### src/rtl/noc_depacketizer_pkg.sv
// noc_depacketizer_pkg: shared NoC/AXI field layout, flit-type decode and depacketizer FSM types.
//   Package Noc_parameters
//     - flit / ID / AXI field widths and LSB positions of every head-flit field
//     - flit_type_e      : decoded flit type (head, body, tail, illegal)
//     - depkt_state_e    : depacketizer FSM states
//     - decode_flit()    : maps the raw flit type field onto flit_type_e
package Noc_parameters;

    localparam int Noc_ID_X_Width     = 2;
    localparam int Noc_ID_Y_Width     = 2;
    localparam int Noc_ID_Width       = Noc_ID_X_Width + Noc_ID_Y_Width;
    localparam int Noc_Data_Width     = 32;
    localparam int Noc_Head_Bit       = 2;
    localparam int Noc_Flit_Width     = Noc_Head_Bit + Noc_Data_Width;
    localparam int Noc_Point_H        = Noc_Flit_Width - 1;

    localparam int Axi_TYPE_Bit       = 2;
    localparam int Axi_PACK_ORDER_Bit = 4;
    localparam int Axi_LEN_Bit        = 4;

    // Head flit layout, each value is the LSB of its field.
    localparam int Noc_Source_Point     = 0;
    localparam int Noc_Dest_Point       = Noc_Source_Point + Noc_ID_Width;
    localparam int Axi_Type_Point       = Noc_Dest_Point + Noc_ID_Width;
    localparam int Axi_Pack_Order_Point = Axi_Type_Point + Axi_TYPE_Bit;
    localparam int Axi_Len_Point        = Axi_Pack_Order_Point + Axi_PACK_ORDER_Bit;

    // Raw encodings of the flit type field.
    localparam logic [Noc_Head_Bit-1:0] Noc_Head_E = 2'b00;
    localparam logic [Noc_Head_Bit-1:0] Noc_Tail_H = 2'b01;
    localparam logic [Noc_Head_Bit-1:0] Noc_Head_H = 2'b10;
    localparam logic [Noc_Head_Bit-1:0] Noc_Ill_H  = 2'b11;

    typedef enum logic [Noc_Head_Bit-1:0] {
        FLIT_BODY    = Noc_Head_E,
        FLIT_TAIL    = Noc_Tail_H,
        FLIT_HEAD    = Noc_Head_H,
        FLIT_ILLEGAL = Noc_Ill_H
    } flit_type_e;

    typedef enum logic [1:0] {
        IDLE,
        HDR_OUT,
        DATA,
        DROP
    } depkt_state_e;

    function automatic flit_type_e decode_flit(input logic [Noc_Head_Bit-1:0] t);
        return t == Noc_Head_H ? FLIT_HEAD :
               t == Noc_Tail_H ? FLIT_TAIL :
               t == Noc_Head_E ? FLIT_BODY : FLIT_ILLEGAL;
    endfunction

endpackage

### src/rtl/noc_out_reg.sv
// noc_out_reg: one-entry valid/ready output register for the payload path.
//   clk, rst            : clock, asynchronous active-high reset
//   in_data, in_last    : beat to load
//   in_valid, in_ready  : load handshake (ready when empty or draining this cycle)
//   out_data, out_last  : registered beat, held stable while stalled
//   out_valid, out_ready: output handshake
module noc_out_reg #(
    parameter int W = 32
) (
    input  logic         clk,
    input  logic         rst,
    input  logic [W-1:0] in_data,
    input  logic         in_last,
    input  logic         in_valid,
    output logic         in_ready,
    output logic [W-1:0] out_data,
    output logic         out_last,
    output logic         out_valid,
    input  logic         out_ready
);

    assign in_ready = !out_valid || out_ready;

    always_ff @(posedge clk or posedge rst) begin
        if (rst) begin
            out_valid <= 1'b0;
            out_data  <= '0;
            out_last  <= 1'b0;
        end else if (in_ready) begin
            out_valid <= in_valid;
            if (in_valid) begin
                out_data <= in_data;
                out_last <= in_last;
            end
        end
    end

endmodule

### src/rtl/noc_depacketizer.sv
// noc_depacketizer: turns NoC flits from a router local port into a header plus a payload burst.
//   clk, rst                         : clock, asynchronous active-high reset
//   flit_i, flit_valid_i, flit_ready_o: incoming flit stream
//   hdr_src_o/type_o/order_o/len_o    : registered header of the current packet
//   hdr_valid_o, hdr_ready_i          : header handshake
//   data_o, data_last_o               : payload beat from a single output register
//   data_valid_o, data_ready_i        : payload handshake
//   err_o                             : one-cycle pulse on any protocol error
module noc_depacketizer
    import Noc_parameters::*;
#(
    parameter logic [Noc_ID_X_Width-1:0] LOCAL_X = '0,
    parameter logic [Noc_ID_Y_Width-1:0] LOCAL_Y = '0
) (
    input  logic                          clk,
    input  logic                          rst,
    input  logic [Noc_Flit_Width-1:0]     flit_i,
    input  logic                          flit_valid_i,
    output logic                          flit_ready_o,
    output logic [Noc_ID_Width-1:0]       hdr_src_o,
    output logic [Axi_TYPE_Bit-1:0]       hdr_type_o,
    output logic [Axi_PACK_ORDER_Bit-1:0] hdr_order_o,
    output logic [Axi_LEN_Bit-1:0]        hdr_len_o,
    output logic                          hdr_valid_o,
    input  logic                          hdr_ready_i,
    output logic [Noc_Data_Width-1:0]     data_o,
    output logic                          data_valid_o,
    output logic                          data_last_o,
    input  logic                          data_ready_i,
    output logic                          err_o
);

    depkt_state_e              state;
    flit_type_e                ft;
    logic [Axi_LEN_Bit:0]      cnt;
    logic                      fire;
    logic                      dest_ok;
    logic                      at_end;
    logic                      hdr_load;
    logic                      push_valid;
    logic                      push_ready;
    logic                      push_last;
    logic [Noc_Data_Width-1:0] push_data;

    assign ft      = decode_flit(flit_i[Noc_Point_H -: Noc_Head_Bit]);
    assign dest_ok = flit_i[Noc_Dest_Point +: Noc_ID_Width] == {LOCAL_Y, LOCAL_X};
    assign at_end  = cnt == {1'b0, hdr_len_o};
    assign fire    = flit_valid_i && flit_ready_o;

    always_comb begin
        flit_ready_o = state == HDR_OUT ? 1'b0 : state == DATA ? push_ready : 1'b1;
        hdr_valid_o  = state == HDR_OUT;
        hdr_load     = fire && ft == FLIT_HEAD && dest_ok && (state == IDLE || state == DATA);
        // A head arriving mid-burst closes the burst with an empty last beat.
        push_valid   = state == DATA && fire && ft != FLIT_ILLEGAL;
        push_data    = ft == FLIT_HEAD ? '0 : flit_i[Noc_Data_Width-1:0];
        push_last    = ft == FLIT_HEAD || ft == FLIT_TAIL || at_end;
    end

    always_ff @(posedge clk or posedge rst) begin
        if (rst) begin
            hdr_src_o   <= '0;
            hdr_type_o  <= '0;
            hdr_order_o <= '0;
            hdr_len_o   <= '0;
        end else if (hdr_load) begin
            hdr_src_o   <= flit_i[Noc_Source_Point +: Noc_ID_Width];
            hdr_type_o  <= flit_i[Axi_Type_Point +: Axi_TYPE_Bit];
            hdr_order_o <= flit_i[Axi_Pack_Order_Point +: Axi_PACK_ORDER_Bit];
            hdr_len_o   <= flit_i[Axi_Len_Point +: Axi_LEN_Bit];
        end
    end

    always_ff @(posedge clk or posedge rst) begin
        if (rst) begin
            state <= IDLE;
            cnt   <= '0;
            err_o <= 1'b0;
        end else begin
            err_o <= 1'b0;
            case (state)
                IDLE: begin
                    if (fire) begin
                        if (ft == FLIT_HEAD) begin
                            state <= dest_ok ? HDR_OUT : DROP;
                            err_o <= !dest_ok;
                        end else begin
                            err_o <= 1'b1;
                        end
                    end
                end
                HDR_OUT: begin
                    if (hdr_ready_i) begin
                        state <= DATA;
                        cnt   <= '0;
                    end
                end
                DATA: begin
                    if (fire) begin
                        case (ft)
                            FLIT_HEAD: begin
                                err_o <= 1'b1;
                                state <= dest_ok ? HDR_OUT : DROP;
                            end
                            FLIT_TAIL: begin
                                err_o <= !at_end;
                                state <= IDLE;
                            end
                            FLIT_BODY: begin
                                // Counter stops at len: a body there means the tail went missing.
                                if (at_end) begin
                                    err_o <= 1'b1;
                                    state <= DROP;
                                end else begin
                                    cnt <= cnt + 1'b1;
                                end
                            end
                            default: err_o <= 1'b1;
                        endcase
                    end
                end
                DROP: begin
                    if (fire && ft == FLIT_TAIL) state <= IDLE;
                end
                default: state <= IDLE;
            endcase
        end
    end

    noc_out_reg #(.W(Noc_Data_Width)) u_out_reg (
        .clk       (clk),
        .rst       (rst),
        .in_data   (push_data),
        .in_last   (push_last),
        .in_valid  (push_valid),
        .in_ready  (push_ready),
        .out_data  (data_o),
        .out_last  (data_last_o),
        .out_valid (data_valid_o),
        .out_ready (data_ready_i)
    );

endmodule
### config.mk
export PLATFORM = ihp-sg13g2
export DESIGN_NAME = noc_depacketizer
export DESIGN_NICKNAME = d
export VERILOG_FILES = /design/src/rtl/noc_depacketizer_pkg.sv /design/src/rtl/noc_out_reg.sv /design/src/rtl/noc_depacketizer.sv
export SDC_FILE = /design/constraint.sdc
export NUM_CORES = 1
export LEC_CHECK = 0
export BUFFER_PORTS_ARGS = -buffer_cell sg13g2_buf_4
export CAP_MARGIN = 30
export CORE_AREA = 18 18 136 92
export DETAILED_ROUTE_END_ITERATION = 7
export DIE_AREA = 0 0 154 110
export PLACE_DENSITY = 0.89
export RECOVER_POWER = 100
export SETUP_SLACK_MARGIN = 0.3
export SYNTH_ARGS = -nofsm -noshare
export SYNTH_HDL_FRONTEND = slang
export SYNTH_SLANG_ARGS = --single-unit
### constraint.sdc
create_clock -name clk -period 2.36 [get_ports clk]
set_input_delay 0.236 -clock clk [delete_from_list [all_inputs] [get_ports clk]]
set_output_delay 0.236 -clock clk [all_outputs]
set_load 0.005 [all_outputs]
==> results of run 1 <==
## worst max path at each step
stage	startpoint	endpoint	slack, ps	cells after the start
after floorplan	rst	cnt[0]	930	1
after global placement	state[1]	u_out_reg.out_data[23]	810	6
after detailed placement	state[1]	u_out_reg.out_data[31]	750	6
after CTS	state[1]	u_out_reg.out_data[31]	740	6
after global routing	state[0]	u_out_reg.out_data[23]	560	7
final	state[0]	u_out_reg.out_data[23]	720	7
## area by class of cell
| type | count | area share |
|---|---|---|
| repair buffers | 110 | 0.244 |
| inverters | 40 | 0.0370 |
| clock buffers | 9 | 0.0222 |
| flip-flops and latches | 56 | 0.466 |
| multi-input cells | 121 | 0.231 |
## worst max-delay path: stages, from the launching register on
cell	delay (ps)
dfrbpq_1	180
buf_1	140
nand2b_1	130
nor3_1	460
buf_1	280
buf_1	200
a22oi_1	100
inv_1	40
## where the power goes
| group | switching, mW | internal, mW |
|---|---|---|
| registers | 0.147 | 1.81 |
| clock network | 0.189 | 0.141 |
| logic | 0.395 | 0.500 |
## per-layer routing
| metal | vias to the layer above | track usage | share of wire |
|---|---|---|---|
| Metal3 | 29 | 0.155 | 0.54 |
| Metal5 | - | 0 | 0.0013 |
| Metal4 | 3 | 0.000546 | 0.0095 |
| Metal2 | 961 | 0.171 | 0.45 |
| Metal1 | 1047 | - | - |
## metrics by stage
stage | instance area [µm²] | power [mW] | utilization
after floorplan | 4490 | 2.36 | -
after global placement | 5790 | 2.93 | 0.686
after detailed placement | 5790 | 2.97 | 0.686
after CTS | 5920 | 3.29 | 0.701
after global routing | 5890 | 3.34 | 0.697
final | 5890 | 3.18 | 0.697
## flip-flops by register name, summed over array words and instances, names as in the netlist
name                 count
u_out_reg.out_data      32
cnt                      5
err_o                    1
u_out_reg.out_valid      1
hdr_len_o                4
hdr_src_o                4
u_out_reg.out_last       1
state                    2
hdr_order_o              4
hdr_type_o               2
## layout by cell type, fill, tap and decap left out, types with 3 or more instances in the layout
master         netlist  layout
buf_4                5      46
nand3_1              5       5
nor2b_1              3       3
a21oi_1              7       8
nand4_1              3       3
a21o_1               3       3
nand2_1             15      15
xor2_1               4       4
mux2_1              15      15
buf_1                1      22
o21ai_1              9       9
inv_1               39      40
a22oi_1             32      32
dfrbpq_1            56      56
nand2b_1             4       5
dlygate4sd2_1        0      51
## cell families (layout without fill, tap and decap cells)
logic type / after synthesis / count (layout) / share of synthesized area
DFF: 56 / 56 / 0.612
and+or+nand+nor: 47 / 47 / 0.103
AOI/OAI and AO/OA: 54 / 54 / 0.128
xor gates and xnor gates: 5 / 5 / 0.0162
muxes: 15 / 15 / 0.0607
buffers and inverters: 51 / 159 / 0.0801
==> out/metrics.cfg, run 1 <==
[timing]
max_freq_mhz = 608
finalSetupViolations = 0
whs_ps = 171
finalMaxSlewViolations = 0
relSlewSlack = 0.778
fin_skew_ps = 6.00
setup_tns_ps = 0
period_minus_slack_ps = 1640
rsz0062_at_grt = no
post-route-period-util = 0.697
fin_ws_ps = 716
tightest_slew_ps = 556
hold_viol_final = 0
drv_fanout = 0

[routing]
dr.pass1.iters = 4
finalWirelength_mm = 9.90
drtAntennaViolNets = 0
drc = 0
drtIter0Drc = 71
wl_metal2_mm = 4.44
vias_per_cell = 6.07
vias = 2040
wl_per_cell_um = 29.5
metal3_length_mm = 5.35
wl_metal4_um = 94

[placed_design]
place_congestion = 0.570
placed_cells = 327
pre_cts_ws_ps = 753
place_hpwl_mm = 8.23
portBuffers = 89

[grt]
grt_max_degree = 9
grt_remaining_overflow = 0
grt.total_usage = 0.0814
antenna_found_initial = 0
grt_pass1_wl_mm = 15.3
grt_pass1_vias = 2185

[setup_path]
cp.required_ps = 2480
r2r_slack_ps = 720
start_kind = flop
regToRegStartpoint = state[0]
end_kind = flop
worstPathMaxFanout = 8
reg2reg_to = u_out_reg.out_data[23]
arrival_ps = 1760
reg2regPathDepth = 7
path_class = reg2reg

[die]
pin_count = 90
dieArea_um2 = 16900
start_util = 0.531
tapCellCount = 0
die_w_um = 154
num_rows = 19
core_area_um2 = 8450
fp.dieH_um = 110

[final_layout]
drive_gt1_frac = 0.146
fin_nets = 377
multi_input_area_um2 = 1360
fillers = 386
fin_cells = 336
antenna_cells = 0
syn2layout_area_growth_pct = 31.2
seq_area_um2 = 2740

[cts]
cts_setup_buffers = 0
clock-root-buffer = buf_4
cts_resized = 0
cts_max_level = 3
clk_pin_slew_ps = 50
numCtsBuffers = 9
cts_tree = built
clockBufferDepth = 2
cts.sinks = 56
clock_latency_ps = 230
hold_buffers = 0

[flow_run]
cap_violations = 0

[synthesis]
ys_seq_area_frac = 0.612
yosysMostFrequentCell = dfrbpq_1
synth_common_cells = 56 x dfrbpq_1, 39 x inv_1, 32 x a22oi_1, 15 x mux2_1, 15 x nand2_1
synth_flop_cell = dfrbpq_1
syn-num-nets = 267
synthCells = 228
netlist_area_um2 = 4490
ys_ff_latch = 56
post_synth.cell_area_avg_um2 = 19.7
synth_top_area_cell = dfrbpq_1
ys_types = 33
synth_top_area_share = 0.612
synthTopCellsByArea = dfrbpq_1 61%, a22oi_1 7.7%, mux2_1 6.1%
synth_warnings = 1

[power_and_ir_drop]
p_leak_nw = 198
power_density_nw_per_um2 = 540
ir_drop_uv = 6100

[hold_path]
hold_depth = 3
min_path_type = in2reg
hold-path-endpoint = u_out_reg.out_data[29]
hp-start = flit_i[29]

[status]
status = finished, final reports clean

(Power assumes the default switching activity.)
==> inputs of run 2 (changes only) <==
- CORE_AREA: 18 18 136 92 -> 18 18 147 99
- DIE_AREA: 0 0 154 110 -> 0 0 165 117
- PLACE_DENSITY: 0.89 -> 0.79
- clock period: 2.36 -> 1.4 ns (I/O delays scaled with it)
==> run 2 against run 1 <==
Flip-flop and latch count stayed put. Cell count is 5.7% higher. First-iteration DRC count is 30% lower. Global-route usage is 0.84 points lower. Sequential power is 69% higher. Critical path type unchanged. Register-to-register slack worse by 470 ps. Via count is 2.4% higher. Wire length is 5.6% higher. Clock skew hardly changed. Sequential share of layout area is 1.7 points lower. Final area is 3.9% higher. Critical path depth is 1 lower.
==> out/metrics.cfg, run 2 (synthesized netlist as in run 1, its figures left out) <==
[status]
status = finished, final reports clean

[setup_path]
reg2regPathDepth = 6  ; -1
path_class = reg2reg
end_kind = flop
cp.required_ps = 1530  ; -950 ps
reg2reg_to = u_out_reg.out_data[14]
start_kind = flop
r2r_slack_ps = 240  ; -470 ps
worstPathMaxFanout = 7  ; -1
regToRegStartpoint = state[1]
cp-startpoint = state[1]
arrival_ps = 1280  ; -480 ps

[final_layout]
top_regs = u_out_reg.out_data (32), cnt (5)
fin_cells = 355  ; +5.7%
final_util = 0.599  ; -0.0979
drive_gt1_frac = 0.200  ; +0.0542
antenna_cells = 0  ; unchanged
stdcell_area_um2 = 6120  ; +3.9%
regMostFlops = u_out_reg.out_data
fin_nets = 396  ; +5.0%
final_cell_mix = 53 x dfrbpq_1, 52 x buf_4, 47 x dlygate4sd2_1, 39 x inv_1
syn2layout_area_growth_pct = 36.4
final_common_cell = dfrbpq_1
largest_register_ffs = 32  ; unchanged

[timing]
relSlewSlack = 0.900  ; +0.121
setup_tns_ps = 0  ; unchanged
fin_skew_ps = 5.97  ; -0.0322 ps
period_minus_slack_ps = 1160  ; -487 ps
post-route-period-util = 0.826  ; +0.130
finalSetupViolations = 0  ; unchanged
max_freq_mhz = 864  ; +42%
tightest_slew_ps = 251  ; -305 ps
drv_fanout = 0  ; unchanged
finalMaxSlewViolations = 0  ; unchanged
hold_viol_final = 0  ; unchanged
rsz0062_at_grt = yes

[power_and_ir_drop]
power_density_nw_per_um2 = 895  ; +66%
clock_power_share = 0.104  ; about the same
combPwrFrac = 0.289  ; +0.008
swShare = 0.234  ; +0.00403
ir_drop_uv = 15300  ; +150%
p_leak_nw = 293  ; +48%
internal_power_mw = 4.20  ; +71%
power.switching_mw = 1.28  ; +75%
total_power_mw = 5.48  ; +72%
seqPwrFrac = 0.607  ; -0.008

[die]
num_rows = 21  ; +2
pin_count = 90  ; unchanged
dieArea_um2 = 19300  ; +14%
core_area_um2 = 10200  ; +21%
tapCellCount = 0  ; unchanged
fp.dieH_um = 117  ; +6.4%
die_w_um = 165  ; +7.1%
start_util = 0.439  ; -0.0918

[cts]
cts.sinks = 56  ; unchanged
clock_latency_ps = 240  ; about the same
hold_buffers = 0  ; unchanged
cts_max_level = 3  ; unchanged
clock-root-buffer = buf_4
clk_pin_slew_ps = 50  ; about the same
clockBufferDepth = 2  ; unchanged
cts_tree = built
numCtsBuffers = 9  ; unchanged

[routing]
metal3_length_mm = 5.37  ; +0.47%
drc = 0  ; unchanged
wl_metal4_um = 111  ; +18%
vias_per_cell = 5.88  ; -3.1%
finalWirelength_mm = 10.5  ; +5.6%
wl_metal2_mm = 4.97  ; +12%
dr.pass1.iters = 4  ; unchanged
vias = 2088  ; +2.4%
drtIter0Drc = 50  ; -30%
drtAntennaViolNets = 0  ; unchanged
wl_per_cell_um = 29.4  ; about the same

[hold_path]
hold_depth = 3  ; unchanged
hold-path-endpoint = u_out_reg.out_data[20]
min_path_type = in2reg
hp-start = flit_i[20]

[grt]
grt_remaining_overflow = 0  ; unchanged
grt_pass1_wl_mm = 15.7  ; +2.9%
antenna_found_initial = 0  ; unchanged
grt_max_degree = 9  ; unchanged
grt_pass1_vias = 2243  ; +2.7%
grt.total_usage = 0.0730  ; -0.00837

[placed_design]
place_hpwl_mm = 8.25  ; +0.20%
place_congestion = 0.564  ; -1.1%
place_area_um2 = 5850  ; +1.0%
placed_cells = 332  ; +1.5%
portBuffers = 89  ; unchanged

[flow_run]
cap_violations = 0  ; unchanged

-- run 2: changes by cell type in the layout (fill, tap and decap cells not counted), moves of 2 or more --
cell | before | now
a21oi_1 | 8 | 6
buf_1 | 22 | 32
buf_8 | 0 | 2
dlygate4sd2_1 | 51 | 47
buf_4 | 46 | 52
a21oi_2 | 0 | 2
dfrbpq_2 | 0 | 3
dfrbpq_1 | 56 | 53
buf_2 | 0 | 5
-- run 2: power groups by stage --
stage | Combinational (mW) | Clock, mW | Sequential, mW
floorplan | 0.675 | 0 | 3.31
global placement | 1.57 | 0 | 3.38
detailed placement | 1.64 | 0 | 3.38
CTS | 1.66 | 0.582 | 3.37
global route | 1.75 | 0.639 | 3.38
finish | 1.58 | 0.570 | 3.32
-- run 2: stage by stage --
step                worst slack (ps)  hold slack (ps)
floorplan                        384              251
global placement                 120              300
detailed placement               123              303
CTS                              264             65.6
global route                     154             44.5
finish                           243             74.3
-- run 2: how the worst max path moves through the flow --
stage | endpoint | cells after the start | slack [ps]
finish | u_out_reg.out_data[14] | 6 | 240
global route | u_out_reg.out_data[21] | 6 | 150
CTS | hdr_len_o[1] | 9 | 260
detailed placement | hdr_type_o[1] | 6 | 120
global placement | hdr_len_o[3] | 6 | 120
floorplan | cnt[4] | 5 | 380
-- run 2: final cells by class --
type,count,area (µm²)
Timing Repair Buffer,129,1630
Sequential cell,56,2750
Multi-Input combinational cell,121,1380
Inverter,40,223
Clock buffer,9,131
Fill cell,533,4100
-- run 2: layer usage --
metal,part of all wire,GRT usage,vias to the layer above
Metal3,0.51,0.137,27
Metal5,0,0,-
Metal4,0.011,0.000233,0
Metal2,0.48,0.156,977
Metal1,-,-,1084
-- run 2: what timing repair did --
item | 4_1_cts | 5_1_grt
pin swaps | 1 | 4
setup buffers | 6 | 8
hold endpoints to repair | 0 | 0
resized for setup | 10 | 18
endpoints found under the setup margin | 44 | 44
-- run 2: worst max-delay path, cell delays in order, from the launching register on --
cell and delay [ps]:
dfrbpq_2 230, nor2b_1 200, nand4_1 150, buf_1 170
buf_1 140, a22oi_1 110, inv_1 40
==> inputs of run 3 (changes only) <==
- ABC_AREA: default -> 1
- CORE_AREA: 18 18 147 99 -> 18 18 148 99
- DIE_AREA: 0 0 165 117 -> 0 0 166 117
- clock period: 1.4 -> 1 ns (I/O delays scaled with it)
==> run 3 against run 2 <==
The flow now finishes with violations (negative setup slack). Non-clock buffer count rose by 36. Setup slack got worse by 330 ps. Core utilization rose by 7.9 points. Sequential share of layout area fell by 5.3 points. First-iteration DRC count rose by 110%. Sequential power rose by 36%. Die area rose by 0.61%. Register-to-register slack got worse by 330 ps. Cell count rose by 28%. Flip-flop and latch count did not move. Critical path type is now reg2out.
==> out/metrics.cfg, run 3 <==
[power_and_ir_drop]
internal_power_mw = 6.13  ; +46%
combPwrFrac = 0.331  ; +0.042
clock_power_share = 0.108  ; +0.004
swShare = 0.240  ; +0.00622
ir_drop_uv = 23200  ; +52%
p_leak_nw = 266  ; -9.2%
seqPwrFrac = 0.561  ; -0.046
power.switching_mw = 1.94  ; +51%
power_density_nw_per_um2 = 1160  ; +29%

[grt]
grt_max_degree = 9  ; unchanged
grt_remaining_overflow = 0  ; unchanged
grt_pass1_vias = 2497  ; +11%
grt_pass1_wl_mm = 16.8  ; +6.8%
grt.total_usage = 0.0766  ; +0.00359
antenna_found_initial = 0  ; unchanged

[hold_path]
hp-start = flit_i[22]
hold_depth = 3  ; unchanged
hold-path-endpoint = u_out_reg.out_data[22]
min_path_type = in2reg

[final_layout]
multi_input_area_um2 = 1550  ; +12%
syn2layout_area_growth_pct = 54.0
final_common_cell = buf_4
regMostFlops = u_out_reg.out_data
fillers = 489  ; -8.3%
seq_area_um2 = 2760  ; +0.46%
top_regs = u_out_reg.out_data (32), cnt (5)
antenna_cells = 0  ; unchanged
final_cell_mix = 80 x buf_4, 53 x o21ai_1, 51 x nand2_1, 51 x buf_1, 46 x dfrbpq_1
fin_nets = 488  ; +23%
largest_register_ffs = 32  ; unchanged
drive_gt1_frac = 0.358  ; +0.158

[synthesis]
ys_ff_latch = 56  ; unchanged
synth_common_cells = 75 x nand2_1, 56 x dfrbpq_1, 53 x o21ai_1, 47 x inv_1, 9 x nor2_1
syn-num-nets = 321  ; +20%
synth_flop_cell = dfrbpq_1
synthTopCellsByArea = dfrbpq_1 61%, nand2_1 12%, o21ai_1 11%
synth_warnings = 1  ; unchanged
netlist_area_um2 = 4530  ; +0.97%
synth_top_area_share = 0.606  ; -0.00605
synth_top_area_cell = dfrbpq_1
ys_types = 21  ; -36%
synthCells = 282  ; +24%
post_synth.cell_area_avg_um2 = 16.1  ; -18%
ys_seq_area_frac = 0.606  ; -0.00605
yosysMostFrequentCell = nand2_1

[timing]
relSlewSlack = 0.897  ; -0.00262
max_freq_mhz = 922
rsz0062_at_grt = yes
fin_skew_ps = 2.88  ; -3.09 ps
finalSetupViolations = 54  ; +54
post-route-period-util = 1.08
finalMaxSlewViolations = 0  ; unchanged
tightest_slew_ps = 258  ; +6.58 ps
fin_ws_ps = -84.4  ; -328 ps
setup_tns_ps = -1620  ; -1620 ps
drv_fanout = 0  ; unchanged
period_minus_slack_ps = 1080
hold_viol_final = 0  ; unchanged
whs_ps = 32.4  ; -41.8 ps

[placed_design]
place_congestion = 0.544  ; -3.5%
portBuffers = 89  ; unchanged
place_hpwl_mm = 8.41  ; +2.0%

[die]
num_rows = 21  ; unchanged
fp.dieH_um = 117  ; unchanged
tapCellCount = 0  ; unchanged
core_area_um2 = 10300  ; +0.75%
pin_count = 90  ; unchanged
die_w_um = 166  ; +0.61%
dieArea_um2 = 19400  ; +0.61%
start_util = 0.440  ; +0.000979

[flow_run]
cap_violations = 0  ; unchanged

[cts]
clock_latency_ps = 230  ; about the same
cts_tree = built
clockBufferDepth = 2  ; unchanged
clk_pin_slew_ps = 50  ; about the same
hold_buffers = 0  ; unchanged
cts.sinks = 56  ; unchanged
numCtsBuffers = 9  ; unchanged
clock-root-buffer = buf_4
cts_max_level = 3  ; unchanged

[setup_path]
start_kind = flop
worstPathMaxFanout = 3  ; -4
path_class = reg2out
cp.required_ps = 900  ; -630 ps
arrival_ps = 980  ; -300 ps
reg2reg_to = u_out_reg.out_data[14]
end_kind = output pin
regToRegStartpoint = u_out_reg.out_valid
r2r_slack_ps = -80  ; -330 ps
reg2regPathDepth = 9  ; +3

[routing]
vias = 2376  ; +14%
dr.pass1.iters = 4  ; unchanged
wl_per_cell_um = 24.3  ; -18%
drtAntennaViolNets = 0  ; unchanged
drc = 0  ; unchanged
drtIter0Drc = 104  ; +110%
vias_per_cell = 5.25  ; -11%
finalWirelength_mm = 11.0  ; +5.3%

[status]
status = finished with violations
violations = negative setup slack

run 3: cell types whose count changed in the layout (fill, tap and decap cells not counted), moves of 7 or more:
| cell | delta |
|---|---|
| buf_1 | +19 |
| dlygate4sd2_1 | -27 |
| dfrbpq_1 | -7 |
| nand2_1 | +37 |
| buf_8 | +16 |
| mux2_1 | -15 |
| buf_4 | +28 |
| dfrbpq_2 | +7 |
| a22oi_1 | -32 |
| nand2_2 | +25 |
| o21ai_1 | +44 |
run 3: cells by family after synthesis:
logic type,Yosys count,share of synthesized area
simple gates,109,0.194
compound gates,59,0.118
buf+inv,57,0.0793
flops,56,0.606
xor+xnor,1,0.00321
run 3: final cells by class:
| class | count | share of cell area |
|---|---|---|
| sequential | 56 | 0.396 |
| timing repair buffer | 165 | 0.317 |
| multi-input combinational | 169 | 0.222 |
| inverter | 48 | 0.0403 |
| clock buffer | 15 | 0.0250 |
run 3: layer usage:
layer / part of all wire / wire length (µm) / track usage / vias to the layer above
Metal5: 0 / 0 / 0 / -
Metal3: 0.47 / 5210 / 0.132 / 21
Metal4: 0.0086 / 95 / 0 / 0
Metal2: 0.52 / 5690 / 0.181 / 1085
Metal1: - / - / - / 1270
run 3: worst max path at each step:
stage | cells past startpoint | end | startpoint | slack (ps)
after floorplan | 7 | hdr_len_o[0] | state[0] | 30
after global placement | 5 | u_out_reg.out_data[19] | state[1] | -10
after detailed placement | 5 | u_out_reg.out_data[20] | state[1] | -80
after CTS | 8 | u_out_reg.out_data[29] | u_out_reg.out_valid | -30
after global routing | 8 | hdr_len_o[2] | u_out_reg.out_valid | -150
final | 8 | flit_ready_o | u_out_reg.out_valid | -80
run 3: worst max-delay path: stages, from the launching register on:
cell and delay, ps:
dfrbpq_1 200, inv_2 30, nor2_2 70, and2_1 120, buf_1 80, buf_2 70
nor2_2 40, buf_1 70, buf_4 70
run 3: what timing repair did:
item                                    in CTS  in global routing
pin swaps                                   13                 15
setup buffers                               23                 10
endpoints found under the setup margin      62                 65
gates cloned                                 0                  0
gates resized for setup                     62                 28
run 3: power groups by stage:
stage	combinational, mW	sequential (mW)	clock, mW
floorplan	0.865	4.49	0
global placement	2.15	4.54	0
detailed placement	2.23	4.55	0
CTS	2.54	4.55	0.892
global route	2.94	4.58	0.968
finish	2.67	4.53	0.870
run 3: stage by stage:
stage / cell area (µm²) / cells / worst slack [ps] / util / power [mW]
after floorplan: 4560 / 282 / 28.7 / - / 5.35
after global placement: 6120 / 405 / -11.4 / 0.595 / 6.69
after detailed placement: 6120 / 405 / -78.5 / 0.595 / 6.78
after CTS: 6760 / 443 / -33.4 / 0.657 / 7.98
after global routing: 6970 / 453 / -155 / 0.678 / 8.49
final: 6970 / 453 / -84.4 / 0.678 / 8.07
